==> src/rtl/ped_signal_sequencer.sv <==
// rtl/ped_signal_sequencer.sv - 1 Hz timing and position sequencer for the pedestrian LED driver
//
// Purpose:
//   Divides CLK down to a one-cycle 1 Hz tick and a 50% duty 1 Hz blink.
//   Walks crosswalk positions 0..3 in turn. Each position counts down its
//   walk time, then waits through an all-off gap. Night mode forces all
//   lights out. Hold freezes the countdown. Inputs are acted on only in
//   the tick cycle.
//
// Ports:
//   CLK              in   system clock
//   RST              in   synchronous reset, active-high
//   Night_mode       in   lights-out request (level, sampled on ticks)
//   Hold             in   countdown freeze (level, sampled on ticks)
//   Ped_signal_time  out  remaining walk seconds, 0 in gap / lights-out
//   Signal_pos       out  active crosswalk position
//   Light_out_time   out  1 = all pedestrian LEDs off
//   Blink_1Hz        out  1 Hz square wave, high for the first half second
//   Tick_1Hz         out  one-CLK pulse per second

module ped_signal_sequencer #(
    parameter int CLK_FREQ_HZ = 50_000_000,
    parameter int PED_TIME    = 20,
    parameter int GAP_TIME    = 2
) (
    input  logic       CLK,
    input  logic       RST,
    input  logic       Night_mode,
    input  logic       Hold,
    output logic [4:0] Ped_signal_time,
    output logic [1:0] Signal_pos,
    output logic       Light_out_time,
    output logic       Blink_1Hz,
    output logic       Tick_1Hz
);

    if (CLK_FREQ_HZ < 2) begin : g_bad_clk_freq
        $error("ped_signal_sequencer: CLK_FREQ_HZ must be >= 2");
    end
    if (PED_TIME < 1 || PED_TIME > 31) begin : g_bad_ped_time
        $error("ped_signal_sequencer: PED_TIME must be in 1..31");
    end
    if (GAP_TIME < 0 || GAP_TIME > 15) begin : g_bad_gap_time
        $error("ped_signal_sequencer: GAP_TIME must be in 0..15");
    end

    localparam int CNT_W = (CLK_FREQ_HZ > 2) ? $clog2(CLK_FREQ_HZ) : 1;
    localparam logic [CNT_W-1:0] CNT_MAX  = CNT_W'(CLK_FREQ_HZ - 1);
    localparam logic [CNT_W-1:0] CNT_HALF = CNT_W'(CLK_FREQ_HZ / 2);
    localparam logic [4:0]       PED_T    = 5'(PED_TIME);
    localparam logic [3:0]       GAP_T    = 4'(GAP_TIME);

    typedef enum logic [1:0] {
        ST_WALK = 2'd0,
        ST_GAP  = 2'd1,
        ST_OUT  = 2'd2
    } state_t;

    state_t           state;
    logic [CNT_W-1:0] presc_cnt;
    logic [CNT_W-1:0] presc_next;
    logic [3:0]       gap_cnt;

    always_comb begin
        presc_next = presc_cnt + 1'b1;
        if (presc_cnt == CNT_MAX) begin
            presc_next = '0;
        end
    end

    // Free-running prescaler. Blink is registered from the next count so it
    // stays aligned with presc_cnt (high while count < CLK_FREQ_HZ/2).
    always_ff @(posedge CLK) begin
        if (RST) begin
            presc_cnt <= '0;
            Tick_1Hz  <= 1'b0;
            Blink_1Hz <= 1'b1;
        end else begin
            presc_cnt <= presc_next;
            Tick_1Hz  <= (presc_cnt == CNT_MAX);
            Blink_1Hz <= (presc_next < CNT_HALF);
        end
    end

    // Sequencer: everything advances only in the tick cycle, so its effect
    // shows one cycle after Tick_1Hz.
    always_ff @(posedge CLK) begin
        if (RST) begin
            state           <= ST_WALK;
            Signal_pos      <= 2'd0;
            Ped_signal_time <= PED_T;
            Light_out_time  <= 1'b0;
            gap_cnt         <= 4'd0;
        end else if (Tick_1Hz) begin
            case (state)
                ST_WALK: begin
                    if (Night_mode) begin
                        state           <= ST_OUT;
                        Light_out_time  <= 1'b1;
                        Ped_signal_time <= 5'd0;
                    end else if (!Hold) begin
                        if (Ped_signal_time > 5'd1) begin
                            Ped_signal_time <= Ped_signal_time - 5'd1;
                        end else if (GAP_TIME > 0) begin
                            state           <= ST_GAP;
                            Ped_signal_time <= 5'd0;
                            gap_cnt         <= GAP_T;
                        end else begin
                            Signal_pos      <= Signal_pos + 2'd1;
                            Ped_signal_time <= PED_T;
                        end
                    end
                end
                ST_GAP: begin
                    if (Night_mode) begin
                        state           <= ST_OUT;
                        Light_out_time  <= 1'b1;
                        Ped_signal_time <= 5'd0;
                        gap_cnt         <= 4'd0;
                    end else if (!Hold) begin
                        if (gap_cnt <= 4'd1) begin
                            gap_cnt         <= 4'd0;
                            state           <= ST_WALK;
                            Signal_pos      <= Signal_pos + 2'd1;
                            Ped_signal_time <= PED_T;
                        end else begin
                            gap_cnt <= gap_cnt - 4'd1;
                        end
                    end
                end
                ST_OUT: begin
                    // Hold has no meaning with the lights out; only Night_mode
                    // release matters, and it restarts from position 0.
                    if (!Night_mode) begin
                        state           <= ST_WALK;
                        Signal_pos      <= 2'd0;
                        Ped_signal_time <= PED_T;
                        Light_out_time  <= 1'b0;
                    end
                end
                default: begin
                    state           <= ST_WALK;
                    Signal_pos      <= 2'd0;
                    Ped_signal_time <= PED_T;
                    Light_out_time  <= 1'b0;
                    gap_cnt         <= 4'd0;
                end
            endcase
        end
    end

endmodule

==> config.mk <==
export PLATFORM = asap7
export DESIGN_NAME = ped_signal_sequencer
export DESIGN_NICKNAME = d
export VERILOG_FILES = /design/src/rtl/ped_signal_sequencer.sv
export SDC_FILE = /design/constraint.sdc
export NUM_CORES = 1
export LEC_CHECK = 0
export ABC_AREA = 1
export BUFFER_PORTS_ARGS = -buffer_cell BUFx4_ASAP7_75t_R
export CORE_AREA = 1 1 10.7 10.9
export CORNER = WC
export DETAILED_ROUTE_END_ITERATION = 6
export DIE_AREA = 0 0 11.7 11.9
export SETUP_SLACK_MARGIN = 2.0
export SKIP_LAST_GASP = 1
export SLEW_MARGIN = 20
export SYNTH_ARGS = -nofsm -noshare
export SYNTH_HDL_FRONTEND = slang
export SYNTH_SLANG_ARGS = --single-unit
==> constraint.sdc <==
# times in ps, capacitances in fF
create_clock -name CLK -period 1055 [get_ports CLK]
set_clock_uncertainty 20 [all_clocks]
set_input_delay 211 -clock CLK [delete_from_list [all_inputs] [get_ports CLK]]
set_output_delay 211 -clock CLK [all_outputs]
set_load 0.5 [all_outputs]
======== After elaboration in Yosys (flattened, before gate mapping) ========
Cells that the tools add are included.
operators by class
  equality and inequality tests ........... 15
  multiplexer cells ....................... 31
  magnitude comparators ................... 3
  bitwise gates (word level) .............. 2
  reduce and logical (&&, ||, !) cells .... 7
  add/subtract/negate cells ............... 4
operators by type and width
  operator               count
  $mux 5                 7
  $add 26x1->26 const B  1
  $eq 26x26->1 const B   1
  $lt 26x25->1 const B   1
  $mux 26                1
  $mux 4                 6
  $mux 2                 10
  $reduce_and 6->1       3
  $pmux 5 s3             1
  $ne 2x2->1 const B     7
  $ne 3x3->1 const B     4
  $pmux 2 s3             2
  $pmux 4 s3             1
  $gt 5x1->1 const B     1
  $reduce_and 5->1       1
  $sub 5x1->5 const B    1
  $le 4x1->1 const B     1
  $sub 4x1->4 const B    1
  $reduce_and 3->1       1
  $add 2x1->2 const B    1
  $eq 2x1->1 const B     1
  $eq 2x2->1 const B     1
  $logic_not 2->1        1
  $mux 1                 2
  4 further kinds        5
storage, ports and cells
  output and inout bits ................... 10
  word-level logic and storage cells ...... 70
  register bits after elaboration ......... 42

======== Longest topological paths before layout ========
Gate-level depths: netlist of run 1.
  depth after elaboration ................. 5
  depth in mapped cells ................... 13
  mapped depth without buffers ............ 13

======== Worst setup path after synthesis of run 1 ========
Ideal clock, no wire load.
  kind .................................... input -> register
  start ................................... input port Night_mode
  end ..................................... register Signal_pos[1]
  library setup time ...................... 28.3 ps
  data arrival time ....................... 495.2 ps
  path slack .............................. 511.4 ps
  stages on the path ...................... 8
  path buffers ............................ 0
  cells stage by stage .................... INVx1 > AND3x1 > OA21x2 > NOR3x1 > NAND2x1 > AO21x1 > AND2x2 > OA21x2
between the ends
  word-level cells in the longest chain between the ends .. 2
RTL lines
  element                       RTL line  source
  start: declaration            28        input logic Night_mode,
  $ne 2x2->1 (no line)          -
  $reduce_and 6->1 (no line) *  -
  end signal: assignment        109       Signal_pos <= Signal_pos + 2'd1;
  end signal: assignment        124       Signal_pos <= Signal_pos + 2'd1;
  end: declaration              31        output logic [1:0] Signal_pos,
Every way passes the cells marked *; elsewhere a longest branch is shown, timed or not.
A chain may end at the register's enable or synchronous reset.

======== Final worst setup path of run 1 ========
  start ................................... register presc_cnt[17]
  end ..................................... register presc_cnt[1]
between the ends
  word-level cells in the longest chain between the ends .. 2
RTL lines
  element                   RTL line  source
  start: declaration        60        logic [CNT_W-1:0] presc_cnt;
  start signal: assignment  79        presc_cnt <= presc_next;
  $eq 26x26->1              66        if (presc_cnt == CNT_MAX) begin
  $mux 26                   66
No other way between the ends.

==> results of run 1 <==
==> layout make-up <==
cell class              count  share of cell area
inverters                  43             0.04251
multi-input cells         258              0.5870
flip-flops and latches     42              0.2747
repair buffers             14             0.03139
well taps                  72             0.04709
clock buffers               7             0.01733
==> per-stage QoR <==
stage	total power, mW	hold slack [ps]
floorplan	0.04088	71.21
global placement	0.04129	74.09
detailed placement	0.04131	74.20
CTS	0.06143	73.93
global route	0.06264	80.12
finish	0.06097	73.67
==> power groups by stage <==
stage | clock (mW) | combinational [mW] | sequential (mW)
floorplan | 0 | 0.00196 | 0.0389
global placement | 0 | 0.00236 | 0.0389
detailed placement | 0 | 0.00237 | 0.0389
CTS | 0.0217 | 0.00238 | 0.0373
global route | 0.0228 | 0.00247 | 0.0374
finish | 0.0213 | 0.00237 | 0.0373
==> layer usage <==
metal,vias to the layer above,share of wire
M3,75,0.51
M1,1125,-
M6,0,0
M4,7,0.055
M5,0,0.011
M7,-,0
M2,1408,0.42
==> layout by cell type (no fill, tap or decap) <==
cell type and count:
INVx1 42, DFFHQNx1 42, NOR2x2 4, AOI21x1 8
AO22x1 1, AND2x2 22, BUFx10 2, OR4x1 1
NAND2x1 58, XOR2x2 8, AO32x1 2, BUFx4 13
AND5x1 1, XNOR2x2 2, OR2x4 1, OAI21x1 10
AND3x1 14, NAND2x2 4, OR2x2 2, AOI211x1 1
INVx2 1, OA211x2 4, AO21x1 13, NOR3x1 9
OA21x2 8, OR3x1 4, NAND3x1 10, BUFx2 6
NOR2x1 71
==> kinds of logic after synthesis <==
| family | after synthesis | share of synthesized area |
|---|---|---|
| and+or+nand+nor | 201 | 0.4728 |
| xor gates and xnor gates | 10 | 0.03887 |
| DFF | 42 | 0.2968 |
| AOI/OAI and AO/OA | 47 | 0.1226 |
| buffers and inverters | 55 | 0.06890 |
==> flip-flops by register name, indices dropped and copies added, names as in the netlist <==
register         count
state                2
Light_out_time       1
presc_cnt           26
Ped_signal_time      5
Signal_pos           2
Blink_1Hz            1
Tick_1Hz             1
gap_cnt              4
==> worst paths after layout <==
check | start | end | slack (ps)
worst max register to register | presc_cnt[17] | presc_cnt[1] | 475
worst min-delay path | gap_cnt[3] | gap_cnt[3] | 74
worst min register to register | gap_cnt[3] | gap_cnt[3] | 74
worst max-delay path | presc_cnt[17] | presc_cnt[1] | 475
==> worst max-delay path, delay by kind of cell, from the launching register on <==
family,cells,cell delay (ps)
buffers and inverters,2,79
flip-flops,1,123
AND/OR/NAND/NOR,7,286
AO/OA/AOI/OAI,1,44
==> impl_metrics.tcl, run 1 <==
set metrics [dict create \
    fillers 488 \
    grtUsagem4 0.01591 \
    die_w_um 11.70 \
    p_seq_frac 0.612 \
    postCtsSetupBuffers 0 \
    seq_area_um2 12.25 \
    slew_headroom 0.3645 \
    grt_first_pass_wirelength_um 1163 \
    grt-busiest-layer "M2" \
    antenna_left 0 \
    dp_cells 429 \
    fin_crit_sh 0.5502 \
    netlist.area_leader.share 0.2968 \
    clockBufferDepth 2 \
    min_period_ps 580.4 \
    drive_gt1_frac 0.2115 \
    p_int_mw 0.04777 \
    yosysWarnings 1 \
    slew_violations 0 \
    cts_resized 0 \
    synth_area_um2 41.26 \
    p_switching_mw 0.01266 \
    finish.utilization 0.4746 \
    fin_tns_setup_ps 0 \
    start_kind "flop" \
    postSynth.topFlopCell "DFFHQNx1" \
    grt_usage 0.06580 \
    yosysUniqueCellTypes 29 \
    final_area_um2 44.59 \
    finalNonFillerCells 436 \
    arrival_ps 616 \
    core_area_um2 93.95 \
    grt_use_m2 0.1475 \
    die_area_um2 139.2 \
    clk_latency_ps 81 \
    grt_setup_unrepaired "false" \
    swShare 0.2076 \
    p_clk_frac 0.349 \
    crit_chain "INVx1 > NAND2x1 > NOR2x1 > NAND2x1 > NOR2x1 > NAND2x1 > AND2x2 > INVx1 > AO21x1 > NOR2x1" \
    htreeDepth 2 \
    hold_depth 2 \
    yosysMostFrequentCell "NOR2x1" \
    synthToLayoutAreaGrowth_pct 8.057 \
    place_ws_ps 431.6 \
    pwr-share-comb 0.039 \
    drtIter0Drc 38 \
    io_pins 14 \
    wl_m2_um 299 \
    hold_viol 0 \
    power.density_nw_per_um2 1368 \
    fin_ws_ps 474.6 \
    grt_pass1_vias 2564 \
    firstDrtPassIters 4 \
    cts_made_buffers 5 \
    ys_ff_latch 42 \
    synth_common_cells "NOR2x1 (71), NAND2x1 (58), DFFHQNx1 (42), INVx1 (42), AND2x2 (22)" \
    synthCells 355 \
    gp_congestion 0.5421 \
    drt-total-wl_um 712 \
    ys_seq_area_frac 0.2968 \
    worst_pin_slew_ps 203.4 \
    timing.fmax_mhz 1723 \
    vias 2615 \
    num_rows 36 \
    async_flop_share 0 \
    clkSinkCount 42 \
    cp_slowest_cell "DFFHQNx1" \
    setup_viol 0 \
    cap_violations 0 \
    dr_wl_m3_um 364 \
    crit_fanout 11 \
    slowest_delay_ps 123 \
    post-route-drc-count 0 \
    clkSlewWorstSetupHoldPaths_ps 56 \
    multi_input_area_um2 26.17 \
    die_h_um 11.90 \
    cts-root-buf "BUFx2" \
    dr_wl_m4_um 39 \
    ys_top_cells_by_area "DFFHQNx1 (30%), NOR2x1 (15%), NAND2x1 (12%)" \
    grt-ovfl-total 0 \
    via_per_inst 5.998 \
    cts_tree "done" \
    gr-usage-m3 0.1421 \
    hpwl_um 590.8 \
    required_ps 1090 \
    final_nets 368 \
    reg2reg_depth 10 \
    worstSetupPathType "reg -> reg" \
    n_antenna_cell 0 \
    syn_avg_cell_area_um2 0.1162 \
    status "finished clean" \
    grt_max_degree 14 \
    holdBufCountCts 0 \
    placed_cell_area_um2 43.81 \
    synth_top_cell_by_area "DFFHQNx1" \
    wl_per_cell_um 1.633 \
    worstSetupEndpointType "flop" \
    initial_core_util 0.4392 \
    leakage_nw 543.3 \
    synthesis.nets 359 \
    ir_worst_vdd_mv 0.5159 \
    hp-class "reg -> reg" \
    port_buffers 13 \
]
Note: power is estimated with default switching activity, not from simulation.
==> run 2: changes to the inputs <==
PLACE_DENSITY = 0.65   (was unset)
clock period = 500 ps   (was 1055 ps; I/O delays follow)
==> impl_metrics.tcl, run 2 (synthesis results as in run 1) <==
set metrics [dict create \
    reg2reg_depth 9 \
    wl_per_cell_um 1.582 \
    dr_wl_m4_um 55 \
    via_per_inst 5.902 \
    layout_commonest_cell "NOR2x1" \
    leakage_nw 643.9 \
    gp_congestion 0.6169 \
    p_int_mw 0.09264 \
    synthToLayoutAreaGrowth_pct 19.08 \
    final_cell_mix "NOR2x1 (68), NAND2x1 (52), BUFx2 (50), DFFHQNx1 (42), INVx1 (42)" \
    crit_chain "NOR2x1 > NAND2x1 > NOR3x1 > BUFx2 > XOR2x2 > NOR3x1 > NAND3x1 > AOI21x1 > OAI21x1" \
    grt_usage 0.06881 \
    firstDrtPassIters 3 \
    hold_viol 0 \
    cp_common_cell "NOR3x1" \
    setup_viol 0 \
    worstSetupPathType "reg -> reg" \
    clkSinkCount 42 \
    cp-endpoint "Blink_1Hz" \
    wl_m2_um 309 \
    n_antenna_cell 0 \
    crit_cells 9 \
    required_ps 541 \
    hpwl_um 619.3 \
    drtIter0Drc 30 \
    min_period_ps 489.6 \
    cp_slowest_cell "DFFHQNx1" \
    slew_violations 0 \
    r2r_slack_ps 10 \
    holdBufCountCts 0 \
    fin_crit_sh 0.9791 \
    crit_buf_inv 1 \
    grt_pass1_vias 2696 \
    dr_wl_m3_um 399 \
    fin_tns_setup_ps 0 \
    hp-class "in -> reg" \
    cts_tree "done" \
    timing.fmax_mhz 2043 \
    fin_ws_ps 10.44 \
    post-route-drc-count 0 \
    rr_endpoint "Blink_1Hz" \
    htreeDepth 2 \
    vias 2892 \
    power.density_nw_per_um2 2501 \
    swShare 0.2408 \
    crit_fanout 4 \
    num_rows 36 \
    start_kind "flop" \
    crit_path_start "presc_cnt[8]" \
    place_ws_ps 7.658 \
    cp_top_family "simple AND/OR/NAND/NOR gates" \
    grt_setup_unrepaired "true" \
    pwr-share-comb 0.045 \
    antenna_left 0 \
    r2r_start "presc_cnt[8]" \
    initial_core_util 0.4392 \
    p_clk_frac 0.315 \
    regMostFlops "presc_cnt" \
    worst_pin_slew_ps 90.14 \
    final_nets 421 \
    die_w_um 11.70 \
    clockBufferDepth 2 \
    status "finished clean" \
    grt_max_degree 21 \
    grt-ovfl-total 0 \
    largest_reg_flops 26 \
    cap_violations 0 \
    io_pins 14 \
    ir_worst_vdd_mv 1.341 \
    die_area_um2 139.2 \
    clkSlewWorstSetupHoldPaths_ps 64 \
    arrival_ps 531 \
    whs_ps 28.89 \
    finish.utilization 0.5230 \
    clk_latency_ps 83 \
    reg_top3 "presc_cnt: 26 flops, Ped_signal_time: 5 flops, gap_cnt: 4 flops" \
    slew_headroom 0.7183 \
    p_switching_mw 0.02960 \
    slowest_delay_ps 120 \
    drive_gt1_frac 0.3349 \
    cts_made_buffers 5 \
    worstSetupEndpointType "flop" \
    p_seq_frac 0.640 \
    p_total_mw 0.1229 \
    core_area_um2 93.95 \
    drt-total-wl_um 775 \
    cts-root-buf "BUFx2" \
    grt_first_pass_wirelength_um 1227 \
    port_buffers 13 \
    die_h_um 11.90 \
]
## run 2: cell types whose count changed in the layout (fill, tap and decap cells not counted)
cell / change
INVx3: +2
NAND2x2: +6
NAND2x1: -6
BUFx10: -2
NOR2x2: +3
BUFx4f: +1
BUFx2: +44
NOR2x1: -3
BUFx6f: +3
BUFx3: +6
## run 2: metrics by stage
step                std cells  instance area (um^2)
floorplan                 355                 41.26
global placement          464                 46.60
detailed placement        464                 46.60
CTS                       474                 47.56
global route              490                 49.13
finish                    490                 49.13
## run 2: timing repair
action,in CTS,in global routing
gates cloned,0,0
gates resized for setup,4,9
setup endpoints to repair,1,1
setup buffers,2,16
pin swaps,4,13
## run 2: how the worst min path moves through the flow
stage,start,end,slack [ps],cells after the start
6_report,RST,Ped_signal_time[3],29,2
5_1_grt,RST,presc_cnt[25],22,2
4_1_cts,RST,presc_cnt[25],27,2
3_5_place_dp,gap_cnt[3],gap_cnt[3],75,2
3_3_place_gp,gap_cnt[3],gap_cnt[3],74,2
2_1_floorplan,gap_cnt[3],gap_cnt[3],71,2
## run 2: power by group through the flow
stage | Clock (mW) | Sequential, mW | Combinational (mW)
3_3_place_gp | 0 | 0.0820 | 0.00533
3_5_place_dp | 0 | 0.0820 | 0.00538
6_report | 0.0387 | 0.0786 | 0.00557
2_1_floorplan | 0 | 0.0820 | 0.00369
4_1_cts | 0.0397 | 0.0786 | 0.00540
5_1_grt | 0.0422 | 0.0787 | 0.00585
## run 2: layout make-up
class	instances	area, um^2
flip-flops and latches	42	12.25
fillers	505	44.82
clock inverters	2	0.1458
inverters	43	1.895
repair buffers	67	5.570
clock buffers	6	0.4811
multi-input cells	258	26.70
well taps	72	2.100
## run 2: routing by layer
layer  global-route usage  vias to the layer above  share of wire
M1                      -                     1232              -
M2                 0.1550                     1542           0.40
M3                 0.1470                      106           0.51
M4                0.01822                       12          0.071
M5                0.01158                        0          0.013
M6                      0                        0              0
M7                      0                        -              0
==> run 3: changes to the inputs <==
CORE_AREA = 1 1 9.7 12.1   (was 1 1 10.7 10.9)
DIE_AREA = 0 0 10.7 13.1   (was 0 0 11.7 11.9)
PLACE_DENSITY = unset   (was 0.65)
==> impl_metrics.tcl, run 3 (synthesis results as in run 1) <==
set metrics [dict create \
    min_period_ps 493.6 \
    io_pins 14 \
    min-delay-start "RST" \
    placed_cell_area_um2 46.61 \
    timing.fmax_mhz 2026 \
    regMostFlops "presc_cnt" \
    core_area_um2 93.31 \
    dp_cells 471 \
    final_area_um2 48.92 \
    clk_latency_ps 82 \
    drtIter0Drc 46 \
    crit_path_start "presc_cnt[3]" \
    wl_per_cell_um 1.593 \
    num_rows 40 \
    grt_first_pass_wirelength_um 1250 \
    die_h_um 13.10 \
    grt-ovfl-total 0 \
    grt_pass1_vias 2765 \
    hold_viol 0 \
    slew_headroom 0.5731 \
    place_ws_ps 3.351 \
    cts_made_buffers 5 \
    fillers 528 \
    cap_violations 0 \
    setup_viol 0 \
    finalNonFillerCells 494 \
    holdBufCountCts 0 \
    worst_pin_slew_ps 136.6 \
    grt_max_degree 16 \
    firstDrtPassIters 4 \
    fin_ws_ps 6.438 \
    fin_tns_setup_ps 0 \
    initial_core_util 0.4422 \
    die_w_um 10.70 \
    clockBufferDepth 2 \
    via_per_inst 5.741 \
    hpwl_um 649 \
    arrival_ps 535 \
    hold_depth 2 \
    clkSinkCount 42 \
    r2r_slack_ps 6 \
    slowest_delay_ps 91 \
    hold_path_end "presc_cnt[11]" \
    n_antenna_cell 0 \
    reg2reg_depth 10 \
    leakage_nw 636.0 \
    required_ps 541 \
    clkSlewWorstSetupHoldPaths_ps 37 \
    cts-root-buf "BUFx4" \
    htreeDepth 2 \
    ir_worst_vdd_mv 1.258 \
    grt_usage 0.07278 \
    status "finished clean" \
    grt_setup_unrepaired "true" \
    hp-class "in -> reg" \
    slew_violations 0 \
    vias 2836 \
    reg_top3 "presc_cnt: 26 flops, Ped_signal_time: 5 flops, gap_cnt: 4 flops" \
    post-route-drc-count 0 \
    worstSetupEndpointType "flop" \
    crit_fanout 8 \
    drt-total-wl_um 787 \
    start_kind "flop" \
    fin_crit_sh 0.9871 \
    drive_gt1_frac 0.3116 \
    r2r_start "presc_cnt[3]" \
    largest_reg_flops 26 \
    cts_tree "done" \
    final_cell_mix "NOR2x1 (71), NAND2x1 (57), BUFx2 (45), DFFHQNx1 (42), INVx1 (42)" \
    final_nets 417 \
    p_total_mw 0.1340 \
    rr_endpoint "Blink_1Hz" \
    port_buffers 13 \
    power.density_nw_per_um2 2738 \
    cp_slowest_cell "DFFHQNx1" \
    antenna_left 0 \
    worstSetupPathType "reg -> reg" \
    synthToLayoutAreaGrowth_pct 18.55 \
    gp_congestion 0.6088 \
    die_area_um2 140.2 \
    crit_chain "NOR2x1 > NAND2x2 > NOR2x1 > NAND2x1 > OAI21x1 > NAND3x1 > NOR3x1 > NAND2x1 > AOI21x1 > OAI21x1" \
    layout_commonest_cell "NOR2x1" \
]
[run 3: cell count changes in the layout (fill, tap and decap cells not counted), moves of 3 or more]
cell / change
BUFx4: +5
BUFx2: -5
NOR2x2: -3
NAND2x2: -5
NAND2x1: +5
NOR2x1: +3
[run 3: through the flow]
stage	hold slack, ps	util
floorplan	71.21	-
global placement	72.89	0.4995
detailed placement	75.65	0.4995
CTS	36.87	0.5108
global route	36.05	0.5242
finish	38.48	0.5242
[run 3: per-layer routing]
layer  share of wire  routed length, um  GRT usage  vias to the layer above
M7                 0                  0          0                        -
M6                 0                  0          0                        0
M5             0.018                 14    0.01976                        0
M4             0.062                 49    0.01733                       12
M3              0.56                441     0.1713                       97
M2              0.36                281     0.1407                     1504
M1                 -                  -          -                     1223
[run 3: worst max path at each step]
stage	end
5_1_grt	Blink_1Hz
3_3_place_gp	Blink_1Hz
2_1_floorplan	presc_cnt[1]
6_report	Blink_1Hz
3_5_place_dp	Blink_1Hz
4_1_cts	Blink_1Hz
[run 3: cell type report]
| type | count | area [um^2] | share of cell area |
|---|---|---|---|
| Tap cell | 80 | 2.333 | 0.04769 |
| Clock buffer | 8 | 0.9040 | 0.01848 |
| Sequential cell | 42 | 12.25 | 0.2504 |
| Multi-Input combinational cell | 258 | 26.42 | 0.5401 |
| Timing Repair Buffer | 63 | 5.118 | 0.1046 |
| Inverter | 43 | 1.895 | 0.03875 |
[run 3: what timing repair did]
item                       CTS  global route
setup buffers                2            13
setup endpoints to repair    1             1
gates resized for setup      0             3
pin swaps                    0             9
[run 3: where the power goes]
| part | switching, mW | internal, mW | leakage, nW |
|---|---|---|---|
| clock | 0.0248 | 0.0250 | 15.3 |
| sequential | 0.000373 | 0.0783 | 108 |
| combinational | 0.00276 | 0.00200 | 512 |
[run 3: critical path, delay by kind of cell (launching register included)]
kind             cells  cell delay (ps)
AO/OA/AOI/OAI        3               58
flip-flops           1               91
AND/OR/NAND/NOR      7              299
